`src/rtl/alu_sequencer.sv`:
```
// Accumulator command sequencer for an external ALU: presents operands for SETTLE
// cycles, captures Y/Cout/Overflow into the accumulator and returns the result.
module alu_sequencer #(
  parameter int N      = 16,
  parameter int M      = 4,
  parameter int SETTLE = 1
) (
  input  logic         clk,
  input  logic         rst,
  input  logic         cmd_valid,
  output logic         cmd_ready,
  input  logic         cmd_load,
  input  logic [M-1:0] cmd_op,
  input  logic         cmd_cin,
  input  logic [N-1:0] cmd_data,
  output logic [N-1:0] alu_a,
  output logic [N-1:0] alu_b,
  output logic         alu_cin,
  output logic [M-1:0] alu_mode,
  input  logic [N-1:0] alu_y,
  input  logic         alu_cout,
  input  logic         alu_overflow,
  output logic         res_valid,
  input  logic         res_ready,
  output logic [N-1:0] res_data,
  output logic         res_cout,
  output logic         res_ovf,
  output logic         ovf_sticky,
  output logic         busy
);

  localparam int            CW       = (SETTLE > 1) ? $clog2(SETTLE) : 1;
  localparam logic [CW-1:0] CNT_LAST = CW'(SETTLE - 1);

  typedef enum logic [1:0] {IDLE, EXEC, RESP} state_t;

  state_t        state, state_nx;
  logic [N-1:0]  acc;
  logic [CW-1:0] cnt;
  logic          cmd_fire;
  logic          capture;
  logic          arith;

  assign alu_a    = acc;
  assign cmd_fire = (state == IDLE) && cmd_valid;
  assign capture  = (state == EXEC) && (cnt == CNT_LAST);
  // Cout/Overflow are only meaningful in the add/subtract modes.
  assign arith    = (alu_mode == M'(4)) || (alu_mode == M'(5));

  // NOTE: sequential state uses non-blocking (<=) so every register samples
  // pre-edge values regardless of statement order.
  always_ff @(posedge clk) begin
    if (rst) state <= IDLE;
    else     state <= state_nx;
  end

  // NOTE: every output of this block gets a default first, so no path
  // through the case can leave one unassigned and infer a latch.
  always_comb begin
    state_nx  = state;
    cmd_ready = 1'b0;
    res_valid = 1'b0;
    busy      = 1'b1;
    case (state)
      IDLE: begin
        cmd_ready = 1'b1;
        busy      = 1'b0;
        if (cmd_valid) state_nx = cmd_load ? RESP : EXEC;
      end
      EXEC: begin
        if (cnt == CNT_LAST) state_nx = RESP;
      end
      RESP: begin
        res_valid = 1'b1;
        if (res_ready) state_nx = IDLE;
      end
      default: state_nx = IDLE;
    endcase
  end

  always_ff @(posedge clk) begin
    if (rst) begin
      acc        <= '0;
      alu_b      <= '0;
      alu_mode   <= '0;
      alu_cin    <= 1'b0;
      cnt        <= '0;
      res_data   <= '0;
      res_cout   <= 1'b0;
      res_ovf    <= 1'b0;
      ovf_sticky <= 1'b0;
    end else begin
      if (cmd_fire) begin
        if (cmd_load) begin
          acc        <= cmd_data;
          res_data   <= cmd_data;
          res_cout   <= 1'b0;
          res_ovf    <= 1'b0;
          ovf_sticky <= 1'b0;
        end else begin
          alu_b    <= cmd_data;
          alu_mode <= cmd_op;
          alu_cin  <= cmd_cin;
          cnt      <= '0;
        end
      end
      if (state == EXEC) cnt <= cnt + CW'(1);
      if (capture) begin
        acc        <= alu_y;
        res_data   <= alu_y;
        res_cout   <= arith & alu_cout;
        res_ovf    <= arith & alu_overflow;
        ovf_sticky <= ovf_sticky | (arith & alu_overflow);
      end
    end
  end

endmodule

```
`config.mk`:
```
export PLATFORM = ihp-sg13g2
export DESIGN_NAME = alu_sequencer
export DESIGN_NICKNAME = d
export VERILOG_FILES = /design/src/rtl/alu_sequencer.sv
export SDC_FILE = /design/constraint.sdc
export NUM_CORES = 1
export LEC_CHECK = 0
export BUFFER_PORTS_ARGS = -buffer_cell sg13g2_buf_2
export CORE_MARGIN = 24
export CORE_UTILIZATION = 40
export DETAILED_ROUTE_END_ITERATION = 6
export PLACE_DENSITY_LB_ADDON = 0.05
export SYNTH_ARGS = -nofsm -noshare
export SYNTH_HDL_FRONTEND = slang
export SYNTH_SLANG_ARGS = --single-unit
```
`constraint.sdc`:
```
create_clock -name clk -period 0.96 [get_ports clk]
set_input_delay 0.048 -clock clk [delete_from_list [all_inputs] [get_ports clk]]
set_output_delay 0.048 -clock clk [all_outputs]
set_load 0.02 [all_outputs]
```
==> metrics, run 1 <==
# diodes=0; final-report max-slew violation count=0; share of cells above drive strength 1=34.7%; Inst Count DP=377; FF+latch count, synth=43; DR WL/cell=24.4 um; Placer Congestion=0.538; Worst-Skew Late Latency=230 ps; drt total wl=10,600 um; DRC viols=0; type of the worst setup path=flip-flop to flip-flop; largest cells by area after synthesis=dfrbpq_1 55%, nand2_1 12%, a21oi_1 10%, a221oi_1 6.5%, buf_1 4.2%; Iter 0 DRT Violations=158; vias in the first global route=2,245; outcome=complete, no violations; max-capacitance violation count=0; count leader, synth=nand2_1; IO Port Bufs=102; max-fanout violation count=0; Total GRT Usage=6.69%; CP max FO=7; pwr dens=681 mW/mm^2; Post-DRT Antenna Nets=0; Site Rows=25; PnR worst setup slack=9.47 ps; mux cell area share after synthesis=0%; Distinct cells, synth=22; Yosys warnings=1; gr ovfl total=0; final instance area=0.00609 mm^2; Final Skew=5.33 ps; Slew HR=93.1%; total CTS buffers=9; final hold slack=6.72 ps; fin crit period=951 ps; Clock transition at path regs=50 ps; H-tree levels=3; Avg Synthesized Cell Area=16.3 um^2; Die Area=0.0213 mm^2; initial core utilization=41.5%; Die Ht=146 um; Top FF cell, synth=dfrbpq_1; Layout Cells excl Fill=435; WP data required=1050 ps; clock root cell=buf_4; IO Pins=103; clock tree sinks=43; global-route wire length before repair=15,500 um; worst hold path class=input port to flip-flop; CTS tree=done; largest area contributor in the synthesized netlist=dfrbpq_1; fin crit share=99.0%; Yosys top cell area share=55.1%; hpwl dp=8340 um; Post-Syn Instances=234; NumNets Final=476; post-synthesis compound-gate area fraction=17.0%; sequential share of the synthesized area=55.1%; critical path arrival=1040 ps; Worst setup SP type=flip-flop; placed inst area=0.00511 mm^2; Simple-Gate Fraction of Synth Area=15.9%; Bufs on Longest Clock Path=2; Critical Path End Type=flip-flop; Layout area overhead=59.3%; f_max=1050 MHz; antenna violations before repair=0; mapped cell area=0.00382 mm^2; vias per cell=4.87; TritonRoute pass-1 iters=4; RSZ-0062 raised after global routing=yes; placeable core area=0.00921 mm^2; Final Hold Viols=0; Via Count=2,118; synth cell count leaders=61 x nand2_1, 43 x dfrbpq_1, 42 x a21oi_1; largest net degree at the start of global routing=9; count of final setup violators=0; Well Taps=0; worst-margin pin slew=173 ps; Worst VDD drop=12.5 mV; Die Wd=146 um; DP Worst Slack=-25.1 ps; xor and xnor area share after synthesis=0%; Leakage=0.235 uW; main combinational cell family by area after synthesis=compound AO/OA/AOI/OAI gates
## through the flow
stage / setup TNS, ps / utilization (%) / power, uW
6_report: 0 / 66.1 / 4150
2_1_floorplan: 0 / - / 2980
5_1_grt: -795 / 66.1 / 4330
3_3_place_gp: -10.1 / 55.4 / 3260
4_1_cts: 0 / 63.5 / 4130
3_5_place_dp: -199 / 55.4 / 3270
## report_power, final
part,internal (uW),switching [uW],total (uW)
registers,2560,47.6,2610
logic,395,376,771
clock network,360,411,771
total,3320,834,4150
## registers in the layout, summed over array words and instances, names as in the netlist
signal	flops
state	2
alu_b	16
res_ovf	1
alu_a	16
ovf_sticky	1
cnt	1
alu_cin	1
res_cout	1
alu_mode	4
## repair_timing
action                                  CTS  global route
gates cloned                              0             0
gates resized for setup                   6            22
pin swaps                                 4            15
hold buffers                             31             3
setup buffers                             5             5
endpoints found under the setup margin   26            35
hold endpoints to repair                 31             3
## metal layers
layer   vias up  routed length, um  track usage (%)
Metal1     1158                  -                -
Metal2      929               6160             17.9
Metal3       29               4310             9.81
Metal4        2                126                0
Metal5        -                  2                0
## placed cells by master, fill, tap and decap left out, types with 4 or more instances in the layout
| cell | instances |
|---|---|
| buf_1 | 18 |
| a21oi_2 | 4 |
| a221oi_1 | 17 |
| buf_4 | 10 |
| inv_1 | 23 |
| a21oi_1 | 38 |
| dfrbpq_1 | 41 |
| dlygate4sd3_1 | 34 |
| buf_2 | 111 |
| nand2_2 | 5 |
| nand2_1 | 56 |
| buf_8 | 11 |
| tiehi | 43 |
## layout make-up
| class | count | area (um^2) |
|---|---|---|
| Clock buffer | 9 | 131 |
| Clock inverter | 5 | 27.2 |
| Fill cell | 498 | 3120 |
| Inverter | 18 | 98.0 |
| Multi-Input combinational cell | 139 | 1310 |
| Sequential cell | 43 | 2110 |
| Tie cell | 43 | 312 |
| Timing Repair Buffer | 178 | 2100 |
## path summary, 6_finish.rpt
check / start / endpoint / slack [ps] / cells past startpoint
max: state[0] / alu_a[8] / 9 / 6
min: cmd_data[4] / alu_b[4] / 7 / 3
max reg2reg: state[0] / alu_a[8] / 9 / 6
min reg2reg: alu_b[13] / alu_b[13] / 300 / 2
## cells by family (layout without fill, tap and decap cells)
family | count (synthesis) | count (layout)
buffers and inverters | 51 | 210
AND/OR/NAND/NOR | 78 | 78
flip-flops | 43 | 43
AO/OA/AOI/OAI | 61 | 61
other | 1 | 43
## critical path, stage by stage (launching register included)
cell and delay [ps]:
dfrbpq_2 220, buf_8 90, a22oi_1 100, buf_8 130
buf_2 100, a21oi_1 40, a221oi_1 140
(Power assumes the default switching activity.)
==> run 2: changes to the inputs <==
--- a/config.mk
+++ b/config.mk
@@ -5,6 +5,7 @@
 export SDC_FILE = /design/constraint.sdc
 export NUM_CORES = 1
 export LEC_CHECK = 0
+export ABC_AREA = 1
 export BUFFER_PORTS_ARGS = -buffer_cell sg13g2_buf_2
 export CORE_MARGIN = 24
 export CORE_UTILIZATION = 40
==> metrics, run 2 <==
CTS tree=done; f_max=1080 MHz (+2.7%); Metal3 routed WL=4550 um (+5.6%); pwr dens=706 mW/mm^2 (+3.6%); Post-DRT Antenna Nets=0 (unchanged); clock tree sinks=43 (unchanged); Placer Congestion=0.513 (-4.6%); Critical Path End Type=flip-flop; CP max FO=7 (unchanged); Worst VDD drop=8.41 mV (-33%); Worst setup SP type=flip-flop; RSZ-0062 raised after global routing=yes; Routed Metal2 length=5810 um (-5.7%); FF+latch count, synth=43 (unchanged); synth cell count leaders=68 x nor2_1, 67 x nand2_1, 43 x dfrbpq_1; Yosys warnings=1 (unchanged); Slew HR=92.0% (-1.1 points); Die Wd=150 um (+3.2%); global-route wire length before repair=15,200 um (-2.1%); hpwl dp=8650 um (+3.7%); Well Taps=0 (unchanged); antenna violations before repair=0 (unchanged); placed inst area=0.00538 mm^2 (+5.3%); Total GRT Usage=6.28% (-0.41 points); worst hold path class=input port to flip-flop; outcome=complete, no violations; NumNets Final=512 (+7.6%); Clock transition at path regs=50 ps (about the same); largest cells by area after synthesis=dfrbpq_1 50%, nor2_1 12%, nand2_1 12%, nand3_1 5.0%, nor3_1 4.7%; Inst Count DP=444 (+18%); vias per cell=4.51 (-7.4%); Via Count=2,123 (+0.24%); largest area contributor in the synthesized netlist=dfrbpq_1; gr ovfl total=0 (unchanged); Top FF cell, synth=dfrbpq_1; # diodes=0 (unchanged); Avg Synthesized Cell Area=13.9 um^2 (-15%); H-tree levels=3 (unchanged); clock root cell=buf_4; Layout Cells excl Fill=471 (+8.3%); Site Rows=26 (+4.0%); Die Ht=150 um (+3.2%); Die Area=0.0226 mm^2 (+6.6%); fin crit period=925 ps (-25.3 ps); most frequent cells in the layout=111 x buf_2, 64 x nand2_1, 60 x nor2_1, 43 x tiehi, 41 x dfrbpq_1; fin crit share=96.4% (-2.6 points); most common cell after layout, fill and taps aside=buf_2; count of final setup violators=0 (unchanged); Distinct cells, synth=17 (-23%); max-fanout violation count=0 (unchanged); Layout area overhead=40.7%; IO Pins=103 (unchanged); DR WL/cell=22.2 um (-8.9%); Worst-Skew Late Latency=230 ps (about the same); count leader, synth=nor2_1; sequential share of the synthesized area=50.1% (-4.9 points); Yosys top cell area share=50.1% (-4.9 points); share of cells above drive strength 1=36.5% (+1.8 points); register-to-register setup slack=30 ps (+30 ps); max-capacitance violation count=0 (unchanged); Final Skew=4.67 ps (-0.659 ps); placeable core area=0.0100 mm^2 (+9.1%); drt total wl=10,500 um (-1.4%); worst-margin pin slew=202 ps (+28.5 ps); WP data required=1060 ps (about the same); Post-Syn Instances=302 (+29%); critical path arrival=1030 ps (about the same); final-report max-slew violation count=0 (unchanged); Leakage=0.282 uW (+20%); largest net degree at the start of global routing=9 (unchanged); Bufs on Longest Clock Path=2 (unchanged); Iter 0 DRT Violations=78 (-51%); FILL cells=610 (+22%); Final Hold Viols=0 (unchanged); type of the worst setup path=flip-flop to flip-flop; vias in the first global route=2,292 (+2.1%); mapped cell area=0.00420 mm^2 (+9.9%); TritonRoute pass-1 iters=4 (unchanged); WL Metal4=97 um (-23%); total CTS buffers=9 (unchanged); IO Port Bufs=102 (unchanged); DRC viols=0 (unchanged); initial core utilization=41.8% (+0.28 points); final instance area=0.00591 mm^2 (-2.9%)
## run 2: metal layers
metal / share of wire [%] / track usage, %
Metal2: 56 / 15.7
Metal3: 43 / 10.1
Metal4: 0.93 / 0
Metal5: 0 / 0
## run 2: final cells by class
type                       instances  area, um^2  share of cell area, %
clock buffer                       9         131                   2.21
clock inverter                     5        27.2                  0.460
inverter                          24         138                   2.33
multi-input combinational        201        1710                   28.9
sequential                        43        2110                   35.7
tie                               43         312                   5.28
timing repair buffer             146        1490                   25.2
## run 2: logic make-up after synthesis
kind of cell,after synthesis,synth area share (%)
buffers and inverters,57,11.6
AO/OA/AOI/OAI,6,1.30
other,1,0.173
flip-flops,43,50.1
AND/OR/NAND/NOR,195,36.8
## run 2: repair_timing
item                       in CTS  in global routing
resized for setup               9                 30
setup endpoints to repair      26                 43
hold buffers                    4                  3
setup buffers                   5                  1
hold endpoints to repair        4                  3
pin swaps                       3                  6
## run 2: path summary, 6_finish.rpt
check | start | depth (start not counted) | endpoint
worst max-delay path | state[1] | 6 | alu_a[2]
worst min-delay path | cmd_data[10] | 3 | alu_b[10]
worst max register to register | state[1] | 6 | alu_a[2]
worst min register to register | ovf_sticky | 2 | ovf_sticky
## run 2: report_power, final
group,total (uW),switching (uW),internal [uW]
Sequential,2640,51.4,2590
Clock,765,405,360
Combinational,767,433,334
Total,4170,889,3280
## run 2: per-stage QoR
step | util (%) | setup TNS (ps) | hold slack [ps] | total power (uW) | worst slack [ps]
floorplan | - | 0 | 169 | 3100 | 60.8
global placement | 53.5 | 0 | 231 | 3370 | 5.85
detailed placement | 53.5 | -65.6 | 237 | 3380 | -16.6
CTS | 56.8 | 0 | 0.0667 | 4190 | 0.658
global route | 58.8 | -534 | 0.744 | 4380 | -50.5
finish | 58.8 | 0 | 13.8 | 4170 | 34.7
## run 2: worst max-delay path, stage by stage, from the launching register on
cell	delay, ps
dfrbpq_2	220
nor2_2	90
nand3_1	180
buf_2	160
nand3_1	50
nand2_1	60
nor2_1	60
==> run 3: changes to the inputs <==
--- a/config.mk
+++ b/config.mk
@@ -7,8 +7,10 @@
 export LEC_CHECK = 0
 export ABC_AREA = 1
 export BUFFER_PORTS_ARGS = -buffer_cell sg13g2_buf_2
+export CELL_PAD_IN_SITES_DETAIL_PLACEMENT = 1
+export CELL_PAD_IN_SITES_GLOBAL_PLACEMENT = 2
 export CORE_MARGIN = 24
-export CORE_UTILIZATION = 40
+export CORE_UTILIZATION = 26
 export DETAILED_ROUTE_END_ITERATION = 6
 export PLACE_DENSITY_LB_ADDON = 0.05
 export SYNTH_ARGS = -nofsm -noshare
==> metrics, run 3 (synthesis gave the netlist of run 2 again) <==
outcome=finished, violations left; violated checks=setup timing; DRC viols=0 (unchanged); RSZ-0062 raised after global routing=yes; max-fanout violation count=0 (unchanged); Critical Path End Type=flip-flop; count of final setup violators=17 (+17); Final Skew=7.20 ps (+2.53 ps); clock root cell=buf_4; most common cell after layout, fill and taps aside=buf_2; Clock transition at path regs=50 ps (about the same); # diodes=0 (unchanged); TritonRoute pass-1 iters=4 (unchanged); worst hold path class=input port to flip-flop; vias in the first global route=2,544 (+11%); total CTS buffers=9 (unchanged); Site Rows=32 (+23%); Leakage=0.565 uW (+100%); Via Count=2,183 (+2.8%); Post-DRT Antenna Nets=0 (unchanged); initial core utilization=27.4% (-14 points); Total GRT Usage=5.34% (-0.95 points); NumNets Final=515 (+0.59%); hpwl dp=10,000 um (+16%); vias per cell=4.61 (+2.2%); total power=4270 uW (+2.3%); Iter 0 DRT Violations=78 (unchanged); fin crit period=989 ps (+63.3 ps); Worst VDD drop=19.7 mV (+130%); slowest CP cell=dfrbpq_2; final hold slack=13.4 ps (-0.391 ps); Die Wd=175 um (+16%); Layout area overhead=44.4%; Slowest Stage Delay on Critical Path=210 ps (about the same); Well Taps=0 (unchanged); pwr dens=704 mW/mm^2 (-0.35%); post-route setup TNS=-246 ps (-246 ps); H-tree levels=3 (unchanged); Worst Hold Depth=3 (unchanged); most frequent cells in the layout=106 x buf_2, 67 x nand2_1, 50 x nor2_1, 43 x tiehi, 41 x dfrbpq_1; final-report max-slew violation count=0 (unchanged); drt total wl=12,100 um (+16%); worst-margin pin slew=251 ps (+49.2 ps); largest net degree at the start of global routing=9 (unchanged); IO Port Bufs=102 (unchanged); PnR worst setup slack=-28.6 ps (-63.3 ps); clock tree sinks=43 (unchanged); CTS tree=done; max-capacitance violation count=0 (unchanged); type of the worst setup path=flip-flop to flip-flop; Die Ht=175 um (+16%); Worst path most repeated cell=nand3_1; global-route wire length before repair=17,900 um (+18%); R2R cell count=8 (+2); fin crit share=103% (+6.6 points); critical path arrival=1100 ps (+70 ps); placeable core area=0.0153 mm^2 (+53%); antenna violations before repair=0 (unchanged); Slew HR=90.0% (-2.0 points); f_max=1010 MHz (-6.4%); Final Util=39.6% (-19 points); IO Pins=103 (unchanged); WP data required=1070 ps (about the same); Bufs on Longest Clock Path=2 (unchanged); Placer Congestion=0.517 (+0.80%); CP max FO=5 (-2); share of cells above drive strength 1=38.2% (+1.7 points); Worst setup SP type=flip-flop; Final Hold Viols=0 (unchanged); Die Area=0.0307 mm^2 (+35%); Worst-Skew Late Latency=230 ps (about the same); crit-path cells=nor2_2, buf_1, nand3_1, buf_8, buf_4, nand3_1, nand2_1, nor2_1; FILL cells=1,160 (+90%); DR WL/cell=25.5 um (+15%); gr ovfl total=0 (unchanged)
[run 3: cell types whose count changed in the layout (fill, tap and decap cells not counted), sizes merged]
cell | previous run | this run
buf | 148 | 150
dlygate4sd3 | 7 | 8
[run 3: per-stage QoR]
| step | cells | area (um^2) | setup WS, ps |
|---|---|---|---|
| floorplan | 344 | 4510 | 60.8 |
| global placement | 448 | 5490 | -30.0 |
| detailed placement | 448 | 5490 | -27.3 |
| CTS | 468 | 5760 | -13.2 |
| global route | 474 | 6070 | -98.7 |
| finish | 474 | 6070 | -28.6 |
[run 3: repair_timing]
item | in CTS | in global routing
setup buffers | 0 | 4
setup endpoints to repair | 17 | 40
hold buffers | 6 | 2
cloned | 0 | 0
pin swaps | 0 | 7
endpoints found under the hold margin | 5 | 2
gates resized for setup | 4 | 40
[run 3: area by class of cell]
class                      instances  area (um^2)  share of cell area, %
inverter                          24          138                   2.27
tie                               43          312                   5.14
clock inverter                     5         27.2                  0.448
timing repair buffer             149         1590                   26.2
multi-input combinational        201         1760                   29.0
sequential                        43         2110                   34.8
clock buffer                       9          131                   2.15
[run 3: worst paths after layout]
kind | startpoint | endpoint | slack (ps)
max | state[1] | alu_a[3] | -30
min | alu_cout | res_cout | 10
max reg2reg | state[1] | alu_a[3] | -30
min reg2reg | ovf_sticky | ovf_sticky | 300
[run 3: power by group]
group          internal (uW)  switching (uW)
Clock                    361             441
Combinational            366             456
Sequential              2590            57.3
Total                   3310             954
[run 3: per-layer routing]
metal | global-route usage, % | vias to the layer above | share of wire (%) | wire length (um)
Metal1 | - | 1246 | - | -
Metal2 | 12.6 | 928 | 54 | 6490
Metal3 | 9.11 | 9 | 46 | 5580
Metal4 | 0 | 0 | 0.21 | 26
Metal5 | 0 | - | 0 | 0
[run 3: critical path, delay by kind of cell, from the launching register on]
family / cells / cell delay, ps
buffers and inverters: 3 / 290
flip-flops: 1 / 210
AND/OR/NAND/NOR: 5 / 360
